$ cat config.mk
export PLATFORM = ihp-sg13g2
export DESIGN_NAME = data_mem_loader
export DESIGN_NICKNAME = d
export VERILOG_FILES = /design/src/rtl/data_mem_loader.sv
export SDC_FILE = /design/constraint.sdc
export NUM_CORES = 1
export LEC_CHECK = 0
export BUFFER_PORTS_ARGS = -buffer_cell sg13g2_buf_2
export CAP_MARGIN = 20
export CORE_UTILIZATION = 60
export CTS_BUF_LIST = sg13g2_buf_4
export CTS_CLUSTER_SIZE = 8
export DETAILED_ROUTE_END_ITERATION = 8
export GPL_TIMING_DRIVEN = 0
export HOLD_SLACK_MARGIN = 0.02
export PLACE_DENSITY = 0.84
export REMOVE_ABC_BUFFERS = 1
export SYNTH_ARGS = -nofsm -noshare
export SYNTH_HDL_FRONTEND = slang
export SYNTH_SLANG_ARGS = --single-unit
$ cat constraint.sdc
create_clock -name clk -period 4.3 [get_ports clk]
set_clock_uncertainty 0.2 [all_clocks]
set_input_delay 1.29 -clock clk [delete_from_list [all_inputs] [get_ports clk]]
set_output_delay 1.29 -clock clk [all_outputs]
set_load 0.01 [all_outputs]
$ cat src/rtl/data_mem_loader.sv
// data_mem_loader
//
// Sequential loader that sits between a host byte stream and data_mem.
// Bytes arrive over a valid/ready handshake and are packed little-endian
// (first byte in bits [7:0]) into 32-bit words. Each completed word is
// committed to data_mem with a single-cycle Memwrite pulse at consecutive
// word addresses starting at BASE_ADDR. The CPU is held off (cpu_hold) until
// the whole array has been written.
//
// Parameters:
//   BASE_ADDR      byte address of the first word written
//   WORD_COUNT     words per load, 1..65535
//
// Ports:
//   clk            system clock, rising-edge
//   rst            asynchronous active-high reset
//   start          begins a new load (honoured only in IDLE and DONE)
//   in_valid       in_data carries a valid byte
//   in_data        stream byte
//   in_ready       loader accepts a byte this cycle
//   mem_address    data_mem address (registered)
//   mem_write_data data_mem write data (packed word)
//   mem_write      data_mem Memwrite strobe
//   cpu_hold       CPU must not run while high
//   busy           load in progress (COLLECT or WRITE)
//   done           load complete
//   words_written  words committed in the current load
//   checksum       wrapping sum of committed words (LOADER_CHECKSUM_EN only)
//
// Build option:
//   LOADER_CHECKSUM_EN  adds the checksum output and its accumulator.

module data_mem_loader #(
  parameter logic [31:0] BASE_ADDR  = 32'd1000,
  parameter int unsigned WORD_COUNT = 20
) (
  input  logic        clk,
  input  logic        rst,
  input  logic        start,
  input  logic        in_valid,
  input  logic [7:0]  in_data,
  output logic        in_ready,
  output logic [31:0] mem_address,
  output logic [31:0] mem_write_data,
  output logic        mem_write,
  output logic        cpu_hold,
  output logic        busy,
  output logic        done,
  output logic [15:0] words_written
`ifdef LOADER_CHECKSUM_EN
  ,
  output logic [31:0] checksum
`endif
);

  localparam logic [1:0] ST_IDLE    = 2'd0;
  localparam logic [1:0] ST_COLLECT = 2'd1;
  localparam logic [1:0] ST_WRITE   = 2'd2;
  localparam logic [1:0] ST_DONE    = 2'd3;

  localparam logic [15:0] LAST_COUNT = 16'(WORD_COUNT);

  logic [1:0]  state_q, state_d;
  logic [1:0]  byte_idx_q, byte_idx_d;
  logic [31:0] addr_q, addr_d;
  logic [31:0] data_q, data_d;
  logic [15:0] count_q, count_d;
  logic [15:0] count_inc;
`ifdef LOADER_CHECKSUM_EN
  logic [31:0] sum_q, sum_d;
`endif

  // Next-state logic. The word index is implicit: the address register
  // advances by one word after every commit except the last, so in DONE
  // it still points at the final word written.
  always_comb begin
    state_d    = state_q;
    byte_idx_d = byte_idx_q;
    addr_d     = addr_q;
    data_d     = data_q;
    count_d    = count_q;
    count_inc  = count_q + 16'd1;
`ifdef LOADER_CHECKSUM_EN
    sum_d      = sum_q;
`endif

    case (state_q)
      ST_IDLE, ST_DONE: begin
        if (start) begin
          state_d    = ST_COLLECT;
          byte_idx_d = 2'd0;
          count_d    = 16'd0;
          addr_d     = BASE_ADDR;
`ifdef LOADER_CHECKSUM_EN
          sum_d      = 32'd0;
`endif
        end
      end

      ST_COLLECT: begin
        // in_ready is high throughout COLLECT, so in_valid alone is the handshake.
        if (in_valid) begin
          data_d[{byte_idx_q, 3'b000} +: 8] = in_data;
          byte_idx_d = byte_idx_q + 2'd1;
          if (byte_idx_q == 2'd3) begin
            state_d = ST_WRITE;
          end
        end
      end

      ST_WRITE: begin
        count_d    = count_inc;
        byte_idx_d = 2'd0;
`ifdef LOADER_CHECKSUM_EN
        sum_d      = sum_q + data_q;
`endif
        if (count_inc == LAST_COUNT) begin
          state_d = ST_DONE;
        end else begin
          state_d = ST_COLLECT;
          addr_d  = addr_q + 32'd4;
        end
      end

      default: state_d = ST_IDLE;
    endcase
  end

  // State registers; reset drops any partially packed word so it can never
  // be written.
  always_ff @(posedge clk or posedge rst) begin
    if (rst) begin
      state_q    <= ST_IDLE;
      byte_idx_q <= 2'd0;
      addr_q     <= BASE_ADDR;
      data_q     <= 32'd0;
      count_q    <= 16'd0;
`ifdef LOADER_CHECKSUM_EN
      sum_q      <= 32'd0;
`endif
    end else begin
      state_q    <= state_d;
      byte_idx_q <= byte_idx_d;
      addr_q     <= addr_d;
      data_q     <= data_d;
      count_q    <= count_d;
`ifdef LOADER_CHECKSUM_EN
      sum_q      <= sum_d;
`endif
    end
  end

  // Outputs decode directly from the state register so they follow the
  // asynchronous reset immediately.
  assign in_ready       = (state_q == ST_COLLECT);
  assign mem_write      = (state_q == ST_WRITE);
  assign busy           = (state_q == ST_COLLECT) || (state_q == ST_WRITE);
  assign done           = (state_q == ST_DONE);
  assign cpu_hold       = (state_q != ST_DONE);
  assign mem_address    = addr_q;
  assign mem_write_data = data_q;
  assign words_written  = count_q;
`ifdef LOADER_CHECKSUM_EN
  assign checksum       = sum_q;
`endif

endmodule

[After elaboration in Yosys (flattened, before gate mapping)]
Cells that the tools add are included.
Word-level totals
  bits in registers: 84
  bits in latches: 0
  memory bits (writable): 0
  bits in read-only memories: 0
  bits of input ports: 12
  output and inout bits: 85
  word-level logic and storage cells: 44
  memories: 0
Cells by class
  $add $sub $neg: 4
  multiply operators: 0
  divide/modulo/power cells: 0
  magnitude comparators: 0
  equal/unequal tests: 10
  shift operators: 2
  multiplexer cells: 14
  bitwise operators: 0
  reduce and logical (&&, ||, !) cells: 9
Operators by type and width (number)
  $mux W32: 2
  $pmux W32 S2: 1
  $add A32 B3 Y32 const B: 1
  $bwmux W32: 1
  $pmux W16 S2: 1
  $shift A8 B7 Y32 const A: 1
  $shiftx A8 B7 Y32: 1
  $add A16 B1 Y16 const B: 1
  $eq A16 B5 Y1 const B: 1
  $mux W16: 1
  $mux W2: 6
  $pmux W2 S3: 2
  $ne A2 B2 Y1 const B: 4
  $neg A5 Y7: 1
  $eq A2 B2 Y1 const B: 3
  $reduce_and A2 Y1: 3
  $reduce_and A3 Y1: 2
  $add A2 B1 Y2 const B: 1
  $eq A2 B1 Y1 const B: 1
  $logic_not A2 Y1: 1
  $ne A2 B1 Y1 const B: 1
  $reduce_bool A2 Y1: 1
  $reduce_or A2 Y1: 1
  $logic_or A1 B1 Y1: 1

[Depth between registers and ports, before layout]
Gate-level depths: netlist of the first run.
  depth in word-level cells: 4
  gate-level depth with buffers: 10
  mapped depth without buffers: 7

[Worst setup path after synthesis of the first run]
Ideal clock, no wire load.
  path kind: input-to-reg
  start point: input port start
  end point: register addr_q[13], in the netlist mem_address[13]
  library setup time: 125 ps
  arrival time: 1978 ps
  data required time: 3975 ps
  slack: 1997 ps
  stages on the path: 7
  path buffers: 2
  path through: nor2b_1 > nand2b_1 > buf_1 > buf_1 > o21ai_1 > o21ai_1 > o21ai_1
Between the ends
  longest elaborated chain between the ends: 2
Ends and longest elaborated chain
  from (decl): RTL line 39  | input logic start,
  $ne A2 B2 Y1 (no line)
  $reduce_and A3 Y1 (no line)
  to (signal assigned): RTL line 144  | addr_q <= addr_d;
  to (decl): RTL line 65  | logic [31:0] addr_q, addr_d;
Every way passes these cells.
A chain may end at the register's enable or synchronous reset.

[Final worst setup path of the first run]
  start point: register state_q[0]
  end point: output port mem_write
Between the ends
  longest elaborated chain between the ends: 1
Ends and longest elaborated chain
  from (decl): RTL line 63  | logic [1:0] state_q, state_d;
  from (signal assigned): RTL line 142  | state_q <= state_d;
  $eq A2 B2 Y1: RTL line 156  | assign mem_write = (state_q == ST_WRITE);
  to (decl): RTL line 45  | output logic mem_write,
Every way passes these cells.

==> results.sh, run 1 <==
export IMPL_cts_resized=0
export IMPL_vias=3762
export IMPL_setup_viol=0
export IMPL_die_height_um=148
export IMPL_start_util_pct=62.2
export IMPL_arrival_ns=1.63
export IMPL_core_rowCount=29
export IMPL_grt_max_degree=17
export IMPL_fillers=576
export IMPL_coreArea_um2=12400
export IMPL_max_stage_delay_ns=0.24
export IMPL_place_hpwl_um=12300
export IMPL_antenna_found_initial=0
export IMPL_synth_top_area_share_pct=52.3
export IMPL_ant_nets=0
export IMPL_crit_start="state_q[0]$_DFFE_PP0P_"
export IMPL_peakVddDrop_mv=3.32
export IMPL_wl_per_cell_um=27.9
export IMPL_drt_iter0_markers=266
export IMPL_holdWs_ns=0.117
export IMPL_diodes=0
export IMPL_grt_use_total_pct=10.0
export IMPL_clock_latency_ns=0.28
export IMPL_root_buffer="buf_4"
export IMPL_criticalPathCategory="reg2out"
export IMPL_dieArea_um2=22000
export IMPL_crit_chain="inv_1, nand2_1, buf_1, inv_1, buf_1, buf_1, buf_1, buf_2"
export IMPL_cp_top_family="buffers and inverters"
export IMPL_firstDrtPassIters=4
export IMPL_cts_buffers=17
export IMPL_die_width_um=148
export IMPL_hold_start="mem_address[9]$_DFFE_PP1P_"
export IMPL_cts_max_path_buffers=2
export IMPL_cpMaxStageDelayCell="dfrbpq_1"
export IMPL_cts_num_sinks=82
export IMPL_taps=0
export IMPL_syn_inst=442
export IMPL_netlist_area_um2=7690
export IMPL_yosys_warnings=1
export IMPL_worst_slew_pin_slew_ns=0.461
export IMPL_yosysUniqueCellTypes=30
export IMPL_drv_cap=0
export IMPL_nNetsFinal=574
export IMPL_pre_cts_ws_ns=1.50
export IMPL_grt_pass1_vias=3694
export IMPL_totalWireLength_um=16000
export IMPL_power_static_leakage_nw=273
export IMPL_cp_start_kind="register"
export IMPL_via_per_inst=6.55
export IMPL_cts_max_level=4
export IMPL_crit_top_cell="buf_1"
export IMPL_run_status="complete, but fails checks"
export IMPL_grt_pass1_wl_um=24900
export IMPL_end_kind="primary output"
export IMPL_layout_drive_gt1_share_pct=20.2
export IMPL_fin_crit_sh_pct=72.5
export IMPL_boundaryPins=97
export IMPL_cts_tree="built"
export IMPL_synth_common_cells="92 x o21ai_1, 82 x dfrbpq_1, 33 x mux2_1"
export IMPL_synth_most_common_cell="o21ai_1"
export IMPL_ys_seq_area_share_pct=52.3
export IMPL_violations="max-fanout violations"
export IMPL_hold_viol=0
export IMPL_synth_ff_type="dfrbpq_1"
export IMPL_overflow=0
export IMPL_max_freq_mhz=321
export IMPL_gp_congestion=0.530
export IMPL_rr_startpoint="state_q[0]$_DFFE_PP0P_"
export IMPL_drc_errors=0
export IMPL_p_per_area_nw_per_um2=299
export IMPL_final_setup_worst_slack_ns=1.18
export IMPL_place_port_buffers=94
export IMPL_relSlewSlack_pct=81.6
export IMPL_final_max_slew_viol_count=0
export IMPL_area_growth_pct=14.4
export IMPL_cts_setup_buffers=0
export IMPL_clkSlewWorstSetupHoldPaths_ns=0.05
export IMPL_crit_buf_inv=7
export IMPL_period_minus_slack_ns=3.12
export IMPL_syn_mean_instance_area_um2=17.4
export IMPL_hp_class="reg2reg"
export IMPL_tns_ns=0
export IMPL_synth_seq_cells=82
export IMPL_required_ns=2.81
export IMPL_cp_max_fo=8
export IMPL_drv_fanout=1
export IMPL_grt_setup_unrepaired="no"
export IMPL_ctsHoldBuffers=0
export IMPL_synth_area_leaders="dfrbpq_1 52%, o21ai_1 11%, mux2_1 7.8%"
export IMPL_yosys_area_top_type="dfrbpq_1"
kinds of logic (layout without fill, tap and decap cells):
group,Yosys count,count (layout),synth area share [%]
and+or+nand+nor,150,150,19.0
AOI/OAI and AO/OA,115,115,14.0
DFF,82,82,52.3
buffers and inverters,61,192,6.80
muxes,33,33,7.79
other,1,2,0.0944
placed cells by master (no fill, tap or decap), types with 5 or more instances in the layout:
cell	instances
a21o_1	8
a21oi_1	12
and2_1	7
and4_1	5
buf_1	45
buf_2	94
buf_4	17
dfrbpq_1	82
inv_1	36
mux2_1	33
nand2_1	25
nand2b_1	14
nand3_1	29
nand4_1	12
nor2_1	16
nor3_1	11
o21ai_1	92
or4_1	8
final timing paths:
path                                                  endpoint  slack (ns)  cells after the start
worst min register to register      mem_address[9]$_DFFE_PP1P_        0.12                      2
worst max-delay path                                 mem_write        1.18                      8
max in group asynchronous       mem_write_data[19]$_DFFE_PP0P_        1.89                      6
worst max register to register      mem_address[9]$_DFFE_PP1P_        1.83                     12
min in group asynchronous          mem_address[25]$_DFFE_PP0P_        1.19                      3
worst min-delay path                mem_address[9]$_DFFE_PP1P_        0.12                      2
worst reg2reg max path: cells and delay by family (launching register included):
kind | cells | stage delay, ns
buffers and inverters | 7 | 1.25
AND/OR/NAND/NOR | 4 | 0.57
flip-flops | 1 | 0.24
AO/OA/AOI/OAI | 1 | 0.10
layout make-up:
type	count	area (um^2)	area share, %
clock inverters	14	76.2	0.867
repair buffers	139	1180	13.4
multi-input cells	298	3140	35.7
flip-flops and latches	82	4020	45.7
inverters	22	120	1.36
tie cells	2	14.5	0.165
clock buffers	17	247	2.81
per-stage QoR:
stage	instances	cell area, um^2	total power, mW	util (%)
5_1_grt	574	8790	2.76	71.1
2_1_floorplan	404	7290	1.96	-
3_3_place_gp	498	8140	2.28	65.9
4_1_cts	574	8790	2.65	71.1
3_5_place_dp	543	8470	2.32	68.5
6_report	574	8790	2.63	71.1
registers in the layout (all words and copies together), names as in the netlist:
register and count:
mem_write_data 32, byte_idx_q 2, mem_address 30, words_written 16
state_q 2
metal layers:
metal   up-vias  track usage, %  routed length, um
Metal2     1737            26.1               8270
Metal5        -               0                  0
Metal1     1878               -                  -
Metal3      147            15.0               6830
Metal4        0           0.231                888
power breakdown:
part / internal (mW) / total (mW) / switching [mW]
sequential: 1.44 / 1.61 / 0.169
combinational: 0.344 / 0.698 / 0.354
clock: 0.154 / 0.328 / 0.174
Note: power is estimated with default switching activity, not from simulation.
==> run 2: changes to the inputs <==
--- a/config.mk
+++ b/config.mk
@@ -7,13 +7,13 @@
 export LEC_CHECK = 0
 export BUFFER_PORTS_ARGS = -buffer_cell sg13g2_buf_2
 export CAP_MARGIN = 20
-export CORE_UTILIZATION = 60
+export CORE_UTILIZATION = 51
 export CTS_BUF_LIST = sg13g2_buf_4
 export CTS_CLUSTER_SIZE = 8
 export DETAILED_ROUTE_END_ITERATION = 8
 export GPL_TIMING_DRIVEN = 0
 export HOLD_SLACK_MARGIN = 0.02
-export PLACE_DENSITY = 0.84
+export PLACE_DENSITY = 0.75
 export REMOVE_ABC_BUFFERS = 1
 export SYNTH_ARGS = -nofsm -noshare
 export SYNTH_HDL_FRONTEND = slang
==> constraint.sdc (replaced) <==
create_clock -name clk -period 2.7 [get_ports clk]
set_clock_uncertainty 0.2 [all_clocks]
set_input_delay 0.81 -clock clk [delete_from_list [all_inputs] [get_ports clk]]
set_output_delay 0.81 -clock clk [all_outputs]
set_load 0.01 [all_outputs]
==> results.sh, run 2 (synthesized netlist as in run 1, its figures left out) <==
export IMPL_run_status="complete, but fails checks"
export IMPL_violations="max-fanout violations"
export IMPL_hold_depth=2
export IMPL_root_buffer="buf_4"
export IMPL_grt_use_total_pct=8.98
export IMPL_dieArea_um2=24900
export IMPL_totalWireLength_um=16100
export IMPL_fillers=801
export IMPL_cts_setup_buffers=0
export IMPL_relSlewSlack_pct=78.2
export IMPL_required_ns=1.69
export IMPL_clockPowerShare_pct=12.8
export IMPL_grt_max_degree=17
export IMPL_pre_cts_ws_ns=0.362
export IMPL_period_minus_slack_ns=2.52
export IMPL_via_per_inst=6.35
export IMPL_switching_power_mw=1.11
export IMPL_wirelength_metal2_um=8310
export IMPL_utilization_pct=59.4
export IMPL_p_comb_share_pct=26.2
export IMPL_placed_cell_area_um2=8470
export IMPL_cp_start_kind="register"
export IMPL_worstRegToRegCells=12
export IMPL_fin_crit_sh_pct=93.5
export IMPL_wl_per_cell_um=28.1
export IMPL_max_freq_mhz=396
export IMPL_boundaryPins=97
export IMPL_place_port_buffers=94
export IMPL_place_hpwl_um=12200
export IMPL_power_static_leakage_nw=418
export IMPL_arrival_ns=1.51
export IMPL_final_max_slew_viol_count=0
export IMPL_largest_reg_flops=32
export IMPL_dp_cells=543
export IMPL_worst_slew_pin_slew_ns=0.548
export IMPL_gp_congestion=0.502
export IMPL_grt_pass1_wl_um=25300
export IMPL_diodes=0
export IMPL_cts_buffers=17
export IMPL_internal_power_mw=3.08
export IMPL_final_setup_worst_slack_ns=0.176
export IMPL_grt_setup_unrepaired="no"
export IMPL_hp_class="reg2reg"
export IMPL_antenna_found_initial=0
export IMPL_power_mw=4.19
export IMPL_area_growth_pct=14.4
export IMPL_final_cell_mix="96 x buf_2, 92 x o21ai_1, 82 x dfrbpq_1"
export IMPL_cp_max_fo=8
export IMPL_cts_num_sinks=82
export IMPL_clkSlewWorstSetupHoldPaths_ns=0.05
export IMPL_drv_cap=0
export IMPL_hold_viol=0
export IMPL_cts_max_level=4
export IMPL_finalNonFillerCells=574
export IMPL_layout_drive_gt1_share_pct=20.6
export IMPL_setup_viol=0
export IMPL_start_util_pct=51.9
export IMPL_overflow=0
export IMPL_end_kind="primary output"
export IMPL_die_height_um=158
export IMPL_switching_share_pct=26.4
export IMPL_drv_fanout=1
export IMPL_p_per_area_nw_per_um2=476
export IMPL_criticalPathCategory="reg2out"
export IMPL_cts_tree="built"
export IMPL_clock_latency_ns=0.28
export IMPL_cts_max_path_buffers=2
export IMPL_vias=3643
export IMPL_taps=0
export IMPL_die_width_um=158
export IMPL_core_rowCount=32
export IMPL_nNetsFinal=574
export IMPL_ant_nets=0
export IMPL_coreArea_um2=14800
export IMPL_metal4_length_um=586
export IMPL_grt_pass1_vias=3645
export IMPL_drt_iter0_markers=278
export IMPL_seq_power_share_pct=61.0
export IMPL_wl_metal3_um=7240
export IMPL_drc_errors=0
export IMPL_peakVddDrop_mv=5.94
export IMPL_firstDrtPassIters=4
export IMPL_fin_area_um2=8800
export IMPL_layout_commonest_cell="buf_2"
run 2: path summary, 6_finish.rpt:
check,startpoint,to,slack [ns]
worst min register to register,mem_address[9]$_DFFE_PP1P_,mem_address[9]$_DFFE_PP1P_,0.11
min in group asynchronous,rst,words_written[9]$_DFFE_PP0P_,0.75
max in group asynchronous,rst,mem_write_data[12]$_DFFE_PP0P_,0.74
worst max register to register,state_q[0]$_DFFE_PP0P_,mem_address[23]$_DFFE_PP0P_,0.57
worst min-delay path,mem_address[9]$_DFFE_PP1P_,mem_address[9]$_DFFE_PP1P_,0.11
worst max-delay path,state_q[0]$_DFFE_PP0P_,mem_write,0.18
run 2: through the flow:
stage                     hold slack (ns)  setup TNS, ns
final                               0.111              0
after global routing                0.134              0
after CTS                           0.111              0
after detailed placement           0.0980              0
after global placement             0.0906         -58.26
after floorplan                    0.0782              0
run 2: cell type report:
class	count	area [um^2]	share of cell area, %
multi-input cells	298	3140	35.7
clock inverters	14	76.2	0.866
flip-flops and latches	82	4020	45.7
tie cells	2	14.5	0.165
clock buffers	17	247	2.81
repair buffers	139	1180	13.4
inverters	22	120	1.36
run 2: critical path: stages (launching register included):
cell and delay [ns]:
dfrbpq_1 0.23, inv_1 0.07, nand2_1 0.06, buf_1 0.13, buf_2 0.14, inv_1 0.05
buf_1 0.12, buf_1 0.16, buf_2 0.16, buf_2 0.11
run 2: power by group through the flow:
stage                     clock [mW]  sequential, mW  combinational, mW
after floorplan                    0            2.60              0.514
after global placement             0            2.56               1.07
after detailed placement           0            2.58               1.11
after CTS                      0.555            2.56               1.12
after global routing           0.610            2.61               1.21
final                          0.535            2.56               1.10
run 2: repair_timing:
item / in CTS / in global routing
hold buffers: 0 / 0
resized for setup: 0 / 2
endpoints found under the hold margin: 0 / 0
setup endpoints to repair: 0 / 1
run 2: per-layer routing:
layer | vias up | part of all wire, % | global-route usage, %
Metal1 | 1876 | - | -
Metal3 | 94 | 45 | 13.5
Metal2 | 1671 | 51 | 23.0
Metal4 | 2 | 3.6 | 0.515
Metal5 | - | 0.043 | 0
